$ cat config.mk
export PLATFORM = asap7
export DESIGN_NAME = equation_sched_flat
export DESIGN_NICKNAME = d
export VERILOG_FILES = /design/src/rtl/equation_sched_if.sv /design/src/rtl/equation_sched.sv /design/src/flat_wrapper.sv
export SDC_FILE = /design/constraint.sdc
export NUM_CORES = 1
export LEC_CHECK = 0
export BUFFER_PORTS_ARGS = -buffer_cell BUFx2_ASAP7_75t_R
export CAP_MARGIN = 20
export CORE_MARGIN = 2
export CORE_UTILIZATION = 40
export CORNER = TC
export DETAILED_ROUTE_END_ITERATION = 10
export HOLD_SLACK_MARGIN = 8.0
export PLACE_DENSITY = 0.71
export SLEW_MARGIN = 30
export SYNTH_ARGS = -nofsm -noshare
export SYNTH_HDL_FRONTEND = slang
export SYNTH_SLANG_ARGS = --single-unit
$ cat constraint.sdc
# times in ps, capacitances in fF
create_clock -name clk -period 355 [get_ports clk]
set_input_delay 35.5 -clock clk [delete_from_list [all_inputs] [get_ports clk]]
set_output_delay 35.5 -clock clk [all_outputs]
set_load 1 [all_outputs]
$ cat src/rtl/equation_sched_if.sv
// Bundle between the equation scheduler and its environment: requester
// handshakes, datapath operands/result and the response stream.
// Optional: EQ_SCHED_PERF_EN adds the perf_issue/perf_stall counters.
interface equation_sched_if #(
  parameter int unsigned NUM_REQ = 4
);
  localparam int unsigned ID_W = (NUM_REQ > 1) ? $clog2(NUM_REQ) : 1;

  logic                   en;
  logic [NUM_REQ-1:0]     req_valid;
  logic [NUM_REQ*8-1:0]   req_a;
  logic [NUM_REQ*8-1:0]   req_b;
  logic [NUM_REQ*8-1:0]   req_c;
  logic [NUM_REQ-1:0]     req_ready;
  logic [7:0]             eq_a;
  logic [7:0]             eq_b;
  logic [7:0]             eq_c;
  logic [15:0]            eq_e;
  logic                   rsp_valid;
  logic                   rsp_ready;
  logic [15:0]            rsp_data;
  logic [ID_W-1:0]        rsp_id;
  logic                   busy;
`ifdef EQ_SCHED_PERF_EN
  logic [31:0]            perf_issue;
  logic [31:0]            perf_stall;
`endif

  // Scheduler side
  modport master (
    input  en, req_valid, req_a, req_b, req_c, eq_e, rsp_ready,
    output req_ready, eq_a, eq_b, eq_c, rsp_valid, rsp_data, rsp_id, busy
`ifdef EQ_SCHED_PERF_EN
    , output perf_issue, perf_stall
`endif
  );

  // Environment side: requesters, datapath and response consumer
  modport slave (
    output en, req_valid, req_a, req_b, req_c, eq_e, rsp_ready,
    input  req_ready, eq_a, eq_b, eq_c, rsp_valid, rsp_data, rsp_id, busy
`ifdef EQ_SCHED_PERF_EN
    , input perf_issue, perf_stall
`endif
  );
endinterface

$ cat src/rtl/equation_sched.sv
// Round-robin scheduler sharing one non-stallable pipelined equation
// datapath among NUM_REQ requesters. Issued requests are tagged with their
// requester ID, the tag is delayed by PIPE_LAT, and the result is captured
// into a response FIFO. Credits bound in-flight + stored results to
// FIFO_DEPTH so the FIFO can never overflow.
// Optional: EQ_SCHED_PERF_EN adds saturating issue/stall counters.
module equation_sched #(
  parameter int unsigned NUM_REQ    = 4,
  parameter int unsigned PIPE_LAT   = 3,
  parameter int unsigned FIFO_DEPTH = 4
) (
  input  logic            clk,
  input  logic            rst,
  equation_sched_if.master io_sched
);

  localparam int unsigned ID_W  = (NUM_REQ > 1) ? $clog2(NUM_REQ) : 1;
  localparam int unsigned CNT_W = $clog2(FIFO_DEPTH + 1);
  localparam int unsigned PTR_W = (FIFO_DEPTH > 1) ? $clog2(FIFO_DEPTH) : 1;

  typedef enum logic [1:0] {
    ST_IDLE  = 2'd0,
    ST_RUN   = 2'd1,
    ST_DRAIN = 2'd2
  } state_t;

  state_t              r_state;
  state_t              w_state_next;
  logic                r_busy;
  logic [ID_W-1:0]     r_rr_ptr;
  logic [PIPE_LAT-1:0] r_tag_v;
  logic [PIPE_LAT-1:0] w_tag_v_next;
  logic [ID_W-1:0]     r_tag_id [PIPE_LAT];
  logic [15:0]         r_fifo_data [FIFO_DEPTH];
  logic [ID_W-1:0]     r_fifo_id [FIFO_DEPTH];
  logic [PTR_W-1:0]    r_wr_ptr;
  logic [PTR_W-1:0]    r_rd_ptr;
  logic [CNT_W-1:0]    r_count;
  logic [CNT_W-1:0]    w_count_next;
  logic [CNT_W-1:0]    r_credits;
  logic                w_grant_found;
  logic [ID_W-1:0]     w_grant_id;
  logic [ID_W-1:0]     w_idx;
  logic                w_issue;
  logic                w_push;
  logic                w_pop;

  function automatic logic [PTR_W-1:0] fifo_ptr_inc(input logic [PTR_W-1:0] p);
    return (32'(p) == FIFO_DEPTH - 1) ? '0 : p + PTR_W'(1);
  endfunction

  function automatic logic [ID_W-1:0] rr_ptr_inc(input logic [ID_W-1:0] p);
    return (32'(p) == NUM_REQ - 1) ? '0 : p + ID_W'(1);
  endfunction

  // Round-robin search: first valid requester at or after the pointer
  always_comb begin
    w_grant_found = 1'b0;
    w_grant_id    = '0;
    w_idx         = '0;
    for (int unsigned k = 0; k < NUM_REQ; k++) begin
      w_idx = ID_W'((32'(r_rr_ptr) + k) % NUM_REQ);
      if (!w_grant_found && io_sched.req_valid[w_idx]) begin
        w_grant_found = 1'b1;
        w_grant_id    = w_idx;
      end
    end
  end

  // Issue only while running, enabled and holding a registered credit
  assign w_issue = (r_state == ST_RUN) && io_sched.en && (r_credits != '0) && w_grant_found;
  assign w_push  = r_tag_v[PIPE_LAT-1];
  assign w_pop   = (r_count != '0) && io_sched.rsp_ready;

  // Grant and operand mux toward the datapath; zero when nothing issues
  always_comb begin
    io_sched.req_ready = '0;
    io_sched.eq_a      = '0;
    io_sched.eq_b      = '0;
    io_sched.eq_c      = '0;
    for (int unsigned i = 0; i < NUM_REQ; i++) begin
      if (w_issue && (w_grant_id == ID_W'(i))) begin
        io_sched.req_ready[i] = 1'b1;
        io_sched.eq_a         = io_sched.req_a[8*i +: 8];
        io_sched.eq_b         = io_sched.req_b[8*i +: 8];
        io_sched.eq_c         = io_sched.req_c[8*i +: 8];
      end
    end
  end

  // Next tag-valid vector and FIFO occupancy, shared by FSM and registers
  always_comb begin
    w_tag_v_next    = '0;
    w_tag_v_next[0] = w_issue;
    for (int unsigned i = 1; i < PIPE_LAT; i++) begin
      w_tag_v_next[i] = r_tag_v[i-1];
    end
    w_count_next = r_count + CNT_W'(w_push) - CNT_W'(w_pop);
  end

  // FSM next state; DRAIN leaves as soon as nothing will remain next cycle
  always_comb begin
    w_state_next = r_state;
    case (r_state)
      ST_IDLE:  if (io_sched.en) w_state_next = ST_RUN;
      ST_RUN:   if (!io_sched.en) w_state_next = ST_DRAIN;
      ST_DRAIN: begin
        if (io_sched.en) begin
          w_state_next = ST_RUN;
        end else if ((w_tag_v_next == '0) && (w_count_next == '0)) begin
          w_state_next = ST_IDLE;
        end
      end
      default:  w_state_next = ST_IDLE;
    endcase
  end

  // FSM state register and registered busy flag
  always_ff @(posedge clk or posedge rst) begin
    if (rst) begin
      r_state <= ST_IDLE;
      r_busy  <= 1'b0;
    end else begin
      r_state <= w_state_next;
      r_busy  <= (w_state_next != ST_IDLE);
    end
  end

  // Round-robin pointer and credit counter
  always_ff @(posedge clk or posedge rst) begin
    if (rst) begin
      r_rr_ptr  <= '0;
      r_credits <= CNT_W'(FIFO_DEPTH);
    end else begin
      if (w_issue) r_rr_ptr <= rr_ptr_inc(w_grant_id);
      r_credits <= r_credits - CNT_W'(w_issue) + CNT_W'(w_pop);
    end
  end

  // Tag delay line matching the datapath latency
  always_ff @(posedge clk or posedge rst) begin
    if (rst) begin
      r_tag_v <= '0;
      for (int unsigned i = 0; i < PIPE_LAT; i++) r_tag_id[i] <= '0;
    end else begin
      r_tag_v     <= w_tag_v_next;
      r_tag_id[0] <= w_grant_id;
      for (int unsigned i = 1; i < PIPE_LAT; i++) r_tag_id[i] <= r_tag_id[i-1];
    end
  end

  // Response FIFO storage and pointers
  always_ff @(posedge clk or posedge rst) begin
    if (rst) begin
      r_wr_ptr <= '0;
      r_rd_ptr <= '0;
      r_count  <= '0;
      for (int unsigned i = 0; i < FIFO_DEPTH; i++) begin
        r_fifo_data[i] <= '0;
        r_fifo_id[i]   <= '0;
      end
    end else begin
      if (w_push) begin
        r_fifo_data[r_wr_ptr] <= io_sched.eq_e;
        r_fifo_id[r_wr_ptr]   <= r_tag_id[PIPE_LAT-1];
        r_wr_ptr              <= fifo_ptr_inc(r_wr_ptr);
      end
      if (w_pop) r_rd_ptr <= fifo_ptr_inc(r_rd_ptr);
      r_count <= w_count_next;
    end
  end

  assign io_sched.rsp_valid = (r_count != '0);
  assign io_sched.rsp_data  = io_sched.rsp_valid ? r_fifo_data[r_rd_ptr] : '0;
  assign io_sched.rsp_id    = io_sched.rsp_valid ? r_fifo_id[r_rd_ptr] : '0;
  assign io_sched.busy      = r_busy;

`ifdef EQ_SCHED_PERF_EN
  logic [31:0] r_perf_issue;
  logic [31:0] r_perf_stall;
  logic        w_stall;

  assign w_stall = (r_state == ST_RUN) && (|io_sched.req_valid) && (r_credits == '0);

  // Saturating issue and credit-stall counters
  always_ff @(posedge clk or posedge rst) begin
    if (rst) begin
      r_perf_issue <= '0;
      r_perf_stall <= '0;
    end else begin
      if (w_issue && (r_perf_issue != '1)) r_perf_issue <= r_perf_issue + 32'd1;
      if (w_stall && (r_perf_stall != '1)) r_perf_stall <= r_perf_stall + 32'd1;
    end
  end

  assign io_sched.perf_issue = r_perf_issue;
  assign io_sched.perf_stall = r_perf_stall;
`endif

endmodule

$ cat src/flat_wrapper.sv
// flat-port wrapper written by rule: the top's interface ports become plain ports
module equation_sched_flat 
#(
  parameter int unsigned NUM_REQ    = 4,
  parameter int unsigned PIPE_LAT   = 3,
  parameter int unsigned FIFO_DEPTH = 4
)
  (clk, rst, io_sched_en, io_sched_req_valid, io_sched_req_a, io_sched_req_b, io_sched_req_c, io_sched_eq_e, io_sched_rsp_ready, io_sched_req_ready, io_sched_eq_a, io_sched_eq_b, io_sched_eq_c, io_sched_rsp_valid, io_sched_rsp_data, io_sched_rsp_id, io_sched_busy);
  equation_sched_if #(.NUM_REQ(NUM_REQ)) io_sched_i ();
  input  logic clk;
  input  logic rst;
  input wire logic [$bits(io_sched_i.en)-1:0] io_sched_en;
  input wire logic [$bits(io_sched_i.req_valid)-1:0] io_sched_req_valid;
  input wire logic [$bits(io_sched_i.req_a)-1:0] io_sched_req_a;
  input wire logic [$bits(io_sched_i.req_b)-1:0] io_sched_req_b;
  input wire logic [$bits(io_sched_i.req_c)-1:0] io_sched_req_c;
  input wire logic [$bits(io_sched_i.eq_e)-1:0] io_sched_eq_e;
  input wire logic [$bits(io_sched_i.rsp_ready)-1:0] io_sched_rsp_ready;
  output wire logic [$bits(io_sched_i.req_ready)-1:0] io_sched_req_ready;
  output wire logic [$bits(io_sched_i.eq_a)-1:0] io_sched_eq_a;
  output wire logic [$bits(io_sched_i.eq_b)-1:0] io_sched_eq_b;
  output wire logic [$bits(io_sched_i.eq_c)-1:0] io_sched_eq_c;
  output wire logic [$bits(io_sched_i.rsp_valid)-1:0] io_sched_rsp_valid;
  output wire logic [$bits(io_sched_i.rsp_data)-1:0] io_sched_rsp_data;
  output wire logic [$bits(io_sched_i.rsp_id)-1:0] io_sched_rsp_id;
  output wire logic [$bits(io_sched_i.busy)-1:0] io_sched_busy;
  assign io_sched_i.en = io_sched_en;
  assign io_sched_i.req_valid = io_sched_req_valid;
  assign io_sched_i.req_a = io_sched_req_a;
  assign io_sched_i.req_b = io_sched_req_b;
  assign io_sched_i.req_c = io_sched_req_c;
  assign io_sched_i.eq_e = io_sched_eq_e;
  assign io_sched_i.rsp_ready = io_sched_rsp_ready;
  assign io_sched_req_ready = io_sched_i.req_ready;
  assign io_sched_eq_a = io_sched_i.eq_a;
  assign io_sched_eq_b = io_sched_i.eq_b;
  assign io_sched_eq_c = io_sched_i.eq_c;
  assign io_sched_rsp_valid = io_sched_i.rsp_valid;
  assign io_sched_rsp_data = io_sched_i.rsp_data;
  assign io_sched_rsp_id = io_sched_i.rsp_id;
  assign io_sched_busy = io_sched_i.busy;
  equation_sched #(.NUM_REQ(NUM_REQ), .PIPE_LAT(PIPE_LAT), .FIFO_DEPTH(FIFO_DEPTH)) u_core (.clk(clk), .rst(rst), .io_sched(io_sched_i));
endmodule
==> results.txt, run 1 <==
status: finished with violations
failing checks: setup timing
Buf/Inv on CP: 4
clock latency on the worst-skew pair: 64 ps
Post-Route WL: 2000 um
crit-path max FO: 8
crit start category: flop
Yosys Warn Count: 1
Final GP Congestion: 0.642
top post-synthesis cells by area: DFFASRHQNx1 43%, NAND2x1 12%, OA21x2 11%
nature of the critical path endpoint: primary output
most frequent cells in the layout: 171 x BUFx2, 117 x NAND2x1, 96 x DFFASRHQNx1, 96 x TIEHIx1, 94 x OA21x2
Initial Util: 40.9%
Post-synth top flop: DFFASRHQNx1
detailed router's first-iteration violation count: 178
M3 WL: 847 um
Worst path depth: 10
Die Footprint: 345 sq um
htree depth: 3
Final nets: 1036
largest net degree at the start of global routing: 53
WP data required: 320 ps
Netlist Area Pre-Place: 85.0 sq um
HP Class: in -> async
DR pass1 iterations: 4
Final WS setup: -34.0 ps
wl on M2: 683 um
final setup violation count: 26
Synth async-reset ratio: 100%
WS Path Type: reg -> out
HPWL Detailed: 1430 um
total power: 1.98 mW
slew margin rel.: 52.1%
CP peak stage delay: 63 ps
Setup Skew: 3.93 ps
via count: 6529
Root Driver: BUFx4
Unique masters post-synth: 29
gr ovfl total: 0
P_leak: 80.6 nW
Peak Freq: 2570 MHz
Yosys reg bits: 96
Max Buffers Root-to-Sink: 2
Worst Path Arrival: 353 ps
pwr dens: 17900 nW/um^2
port bufs: 167
WL/cell: 1.95 um
Period minus WS final: 389 ps
Setup Total Neg Slack: -718 ps
register area share after synthesis: 42.8%
post-route ant nets: 0
crit-path leading delay family: compound AO/OA/AOI/OAI gates
vias in the first global route: 6131
Core Util, Final: 53.1%
routed wl M4: 399 um
pre-CTS WS: 10.8 ps
clock sink total: 96
unrepaired setup endpoints after global routing: yes
Synth top area share: 42.8%
Die H: 18.6 um
Worst-Margin Slew: 153 ps
slowest CP cell: DFFASRHQNx1
Syn Inst Count: 622
Final period util: 110%
CTS tree: done
layout cell share with drive strength beyond 1: 52.0%
vias per cell: 6.37
Post-Syn Area per Cell: 0.137 sq um
Cell Rows: 53
Hold Vio Cnt, Final: 0
first-pass GRT wire length: 3120 um
TritonCTS Buffers: 9
Area growth, synth to finish: 29.8%
most common cell after layout, fill and taps aside: BUFx2
Core ar.: 208 sq um
Peak VDD IR: 6100 uV
I/O pins: 168
Critical Path, Cell by Cell: BUFx6f > OA21x2 > OA21x2 > NAND2x2 > BUFx6f > INVx6 > AND2x2 > AO21x1 > AO22x2 > BUFx3
Worst-path clk slew: 26 ps
Fin Hold WS: 10.7 ps
r2r worst-path depth: 11
post-detailed-route DRC marker count: 0
Antenna diodes: 0
max-cap viol count: 0
area leader, netlist: DFFASRHQNx1
total track usage: 7.00%
DIE WIDTH: 18.6 um
Final Max Tran Viols: 0
==> logic make-up after synthesis <==
| group | count (synthesis) | share of synthesized area, % |
|---|---|---|
| flops | 96 | 42.8 |
| compound gates | 212 | 26.8 |
| xor+xnor | 11 | 2.07 |
| fa+ha+maj | 2 | 0.480 |
| other cells | 1 | 0.0514 |
| buf+inv | 109 | 7.77 |
| simple gates | 191 | 20.0 |
==> synth_stat cells (2+ instances only) <==
cell	count
NAND2x1	117
OR3x1	6
AND2x2	56
NOR2x1	3
INVx1	61
XNOR2x2	8
AND3x1	3
BUFx2	42
BUFx6f	3
FAx1	2
OA211x2	46
AO21x1	44
OAI21x1	3
AO22x2	15
DFFASRHQNx1	96
AO221x1	9
XOR2x2	3
OA21x2	94
==> sequential cells by signal, indices dropped and copies added (netlist names) <==
name                  count
u_core.r_wr_ptr           2
u_core.r_tag_id           6
u_core.r_tag_v            3
u_core.io_sched.busy      1
u_core.r_credits          3
u_core.r_count            3
u_core.r_rr_ptr           2
u_core.r_rd_ptr           2
u_core.r_fifo_data       64
u_core.r_fifo_id          8
u_core.r_state            2
==> layer usage <==
metal	part of all wire [%]	vias to the layer above	GRT usage (%)
M3	42	421	12.3
M5	3.6	0	2.06
M6	0	0	0
M4	20	76	6.91
M7	0	-	0
M2	34	3481	13.5
M1	-	2551	-
==> tightest hold or removal path, cell delays in order <==
cell	delay (ps)
BUFx2	15
BUFx2	19
INVx3	45
==> worst paths after layout <==
path	start	endpoint	slack, ps
hold reg to reg	u_core.r_tag_id[3]$_DFF_PP0_	u_core.r_tag_id[1]$_DFF_PP0_	46
hold / removal	rst	u_core.io_sched.busy$_DFF_PP0_	11
setup reg to reg	u_core.r_count[2]$_DFF_PP0_	u_core.io_sched.busy$_DFF_PP0_	13
setup / recovery	u_core.r_rr_ptr[1]$_DFFE_PP0P_	io_sched_eq_c[5]	-34
min in group clk	io_sched_eq_e[11]	u_core.r_fifo_data[11]$_DFFE_PP0P_	13
max in group asynchronous	rst	u_core.r_fifo_data[24]$_DFFE_PP0P_	233
==> stage by stage <==
stage	std cells	cell area (sq um)
6_report	1025	110
4_1_cts	1018	109
3_3_place_gp	963	103
2_1_floorplan	717	89.2
5_1_grt	1025	110
3_5_place_dp	963	103
==> what timing repair did <==
action                                  in CTS  in global routing
hold buffers                                19                  5
setup buffers                               14                  1
cloned                                       6                  2
endpoints found under the setup margin      27                 28
endpoints found under the hold margin      111                 14
pin swaps                                    8                  5
gates resized for setup                     36                 28
==> layout make-up <==
| class | count | area, sq um |
|---|---|---|
| clock buffers | 15 | 1.82 |
| clock inverters | 1 | 0.0729 |
| fillers | 1130 | 97.4 |
| inverters | 62 | 2.83 |
| multi-input cells | 416 | 42.9 |
| flip-flops and latches | 96 | 36.4 |
| well taps | 106 | 3.09 |
| tie cells | 96 | 4.20 |
| repair buffers | 229 | 18.7 |
| repair inverters | 4 | 0.379 |
==> report_power, final <==
group          switching, mW  internal, mW  total, mW  leakage (nW)
registers              0.119         0.554      0.673          17.5
logic                  0.455         0.655       1.11          60.7
clock network         0.0993        0.0946      0.194          2.38
No activity file was read; power rests on OpenSTA's default activity.
==> inputs of run 2 (changes only) <==
--- a/config.mk
+++ b/config.mk
@@ -13,6 +13,7 @@
 export DETAILED_ROUTE_END_ITERATION = 10
 export HOLD_SLACK_MARGIN = 8.0
 export PLACE_DENSITY = 0.71
+export REMOVE_ABC_BUFFERS = 1
 export SLEW_MARGIN = 30
 export SYNTH_ARGS = -nofsm -noshare
 export SYNTH_HDL_FRONTEND = slang
==> run 2 against run 1 <==
Against the previous run:
- the run still ends with setup timing unresolved
- register-to-register slack improved by 10 ps
- clock power about the same
- clock skew increased by 0.44 ps
- power decreased by 0.70%
- cell area decreased by 0.46%
- setup slack got worse by 10 ps
- count of clock-buffer cells in the layout decreased by 1
- non-clock buffer count increased by 6
- via count increased by 0.49%
- final cell count increased by 0.39%
- critical endpoint is now io_sched_eq_b[6]
==> results.txt, run 2 (synthesized netlist as in run 1, its figures left out) <==
status: finished with violations (unchanged)
failing checks: setup timing (unchanged)
most frequent cells in the layout: 188 x BUFx2, 117 x NAND2x1, 96 x DFFASRHQNx1, 96 x TIEHIx1, 94 x OA21x2 (was 171 x BUFx2, 117 x NAND2x1, 96 x DFFASRHQNx1, 96 x TIEHIx1, 94 x OA21x2)
Final GP Congestion: 0.630 (was 0.642)
layout cell share with drive strength beyond 1: 52.1% (was 52.0%)
Core Util, Final: 52.9% (was 53.1%)
Area growth, synth to finish: 29.2% (was 29.8%)
largest net degree at the start of global routing: 61 (was 53)
total track usage: 7.09% (was 7.00%)
WS Path Type: reg -> out (unchanged)
post-detailed-route DRC marker count: 0 (unchanged)
Critical Path, Cell by Cell: OA21x2 > OA21x2 > NAND2x2 > BUFx6f > INVx6 > AND2x2 > AO21x1 > AO22x2 > BUFx2 (was BUFx6f > OA21x2 > OA21x2 > NAND2x2 > BUFx6f > INVx6 > AND2x2 > AO21x1 > AO22x2 > BUFx3)
HPWL Detailed: 1450 um (was 1430 um)
Core ar.: 208 sq um (unchanged)
vias per cell: 6.38 (was 6.37)
Final nets: 1041 (was 1036)
FF-to-FF Start: u_core.r_count[2]$_DFF_PP0_ (unchanged)
Root Driver: BUFx4 (unchanged)
Worst-Margin Slew: 153 ps (about the same)
TritonCTS Buffers: 9 (unchanged)
Reg with most FFs: u_core.r_fifo_data (unchanged)
Cell Rows: 53 (unchanged)
slew margin rel.: 52.2% (was 52.1%)
final setup violation count: 28 (was 26)
P_leak: 79.1 nW (was 80.6 nW)
Period minus WS final: 399 ps (was 389 ps)
post-route ant nets: 0 (unchanged)
max-cap viol count: 0 (unchanged)
detailed router's first-iteration violation count: 201 (was 178)
CTS tree: done (unchanged)
nature of the critical path endpoint: primary output (unchanged)
vias in the first global route: 6137 (was 6131)
Final period util: 112% (was 110%)
Antenna diodes: 0 (unchanged)
WL/cell: 2.00 um (was 1.95 um)
Regs by FF count: u_core.r_fifo_data: 64 flops, u_core.r_fifo_id: 8 flops, u_core.r_tag_id: 6 flops (unchanged)
Initial Util: 40.9% (unchanged)
Setup crit start: u_core.r_rr_ptr[1]$_DFFE_PP0P_ (unchanged)
I/O pins: 168 (unchanged)
crit start category: flop (unchanged)
Final WS setup: -44.2 ps (was -34.0 ps)
pre-CTS WS: 6.67 ps (was 10.8 ps)
first-pass GRT wire length: 3170 um (was 3120 um)
clock latency on the worst-skew pair: 66 ps (was 64 ps)
crit-path max FO: 7 (was 8)
port bufs: 167 (unchanged)
Post-Route WL: 2060 um (was 2000 um)
Peak VDD IR: 5440 uV (was 6100 uV)
Die Footprint: 345 sq um (unchanged)
DIE WIDTH: 18.6 um (unchanged)
clock sink total: 96 (unchanged)
Die H: 18.6 um (unchanged)
CP peak stage delay: 83 ps (was 63 ps)
Final Max Tran Viols: 0 (unchanged)
Setup Skew: 4.36 ps (was 3.93 ps)
Hold Vio Cnt, Final: 0 (unchanged)
Worst-path clk slew: 25 ps (was 26 ps)
slowest CP cell: DFFASRHQNx1 (unchanged)
gr ovfl total: 0 (unchanged)
HP Class: in -> async (unchanged)
crit-path most repeated cell: OA21x2
max FFs per register: 64 (unchanged)
Peak Freq: 2500 MHz (was 2570 MHz)
WP data required: 320 ps (about the same)
Max Buffers Root-to-Sink: 2 (unchanged)
unrepaired setup endpoints after global routing: yes (unchanged)
htree depth: 3 (unchanged)
Worst Path Arrival: 364 ps (was 353 ps)
pwr dens: 17900 nW/um^2 (about the same)
most common cell after layout, fill and taps aside: BUFx2 (unchanged)
via count: 6561 (was 6529)
DR pass1 iterations: 4 (unchanged)
## run 2: changes by cell type in the layout (fill, tap and decap cells not counted), moves of 2 or more
cell	previous run	this run
INVx6	3	1
INVx5	0	2
BUFx2	171	188
BUFx6f	13	10
BUFx3	44	36
## run 2: final timing paths
check                      cells after the start  slack (ps)                                  to
min                                            4          11        u_core.r_tag_id[4]$_DFF_PP0_
max in group asynchronous                      5         238   u_core.r_fifo_data[3]$_DFFE_PP0P_
min in group clk                               3          12  u_core.r_fifo_data[60]$_DFFE_PP0P_
max                                            9         -44                    io_sched_eq_b[6]
max reg2reg                                   11          24      u_core.io_sched.busy$_DFF_PP0_
min reg2reg                                    1          46        u_core.r_tag_id[2]$_DFF_PP0_
## run 2: metal layers
metal  global-route usage [%]  up-vias  wire [um]
M7                          0        -          0
M6                          0        0          0
M5                       1.69        0         48
M4                       7.18       58        424
M3                       12.3      420        874
M2                       14.1     3523        714
M1                          -     2560          -
## run 2: timing repair
action,4_1_cts,5_1_grt
pin swaps,5,2
hold buffers,22,11
resized for setup,33,14
setup buffers,8,4
cloned,4,3
setup endpoints to repair,28,28
hold endpoints to repair,85,30
## run 2: worst max-delay path: cells and delay by family (launching register included)
kind,cells,cell delay [ps]
buf+inv,3,59
compound gates,4,108
simple gates,2,45
flops,1,83
## run 2: report_power, final
group	switching, mW	total (mW)	leakage [nW]	internal [mW]
clock network	0.102	0.193	2.29	0.0902
logic	0.450	1.09	59.2	0.645
registers	0.122	0.676	17.5	0.554
total	0.674	1.96	79.1	1.29
## run 2: stage by stage
| stage | instances | power (mW) | setup TNS (ps) | cell area [sq um] | hold slack (ps) |
|---|---|---|---|---|---|
| floorplan | 670 | 1.50 | -1675 | 85.4 | 32.5 |
| CTS | 1011 | 1.95 | -1021 | 108 | 8.13 |
| detailed placement | 962 | 1.71 | 0 | 102 | 47.1 |
| finish | 1029 | 1.96 | -1024 | 110 | 11.1 |
| global route | 1029 | 2.05 | -1375 | 110 | 8.14 |
| global placement | 962 | 1.71 | 0 | 102 | 47.0 |
## run 2: area by class of cell
type	count	area [sq um]
clock inverter	1	0.102
sequential	96	36.4
clock buffer	14	1.72
tie	96	4.20
timing repair buffer	235	18.6
inverter	62	2.83
fill	1117	97.9
timing repair inverter	3	0.277
multi-input combinational	416	42.7
tap	106	3.09
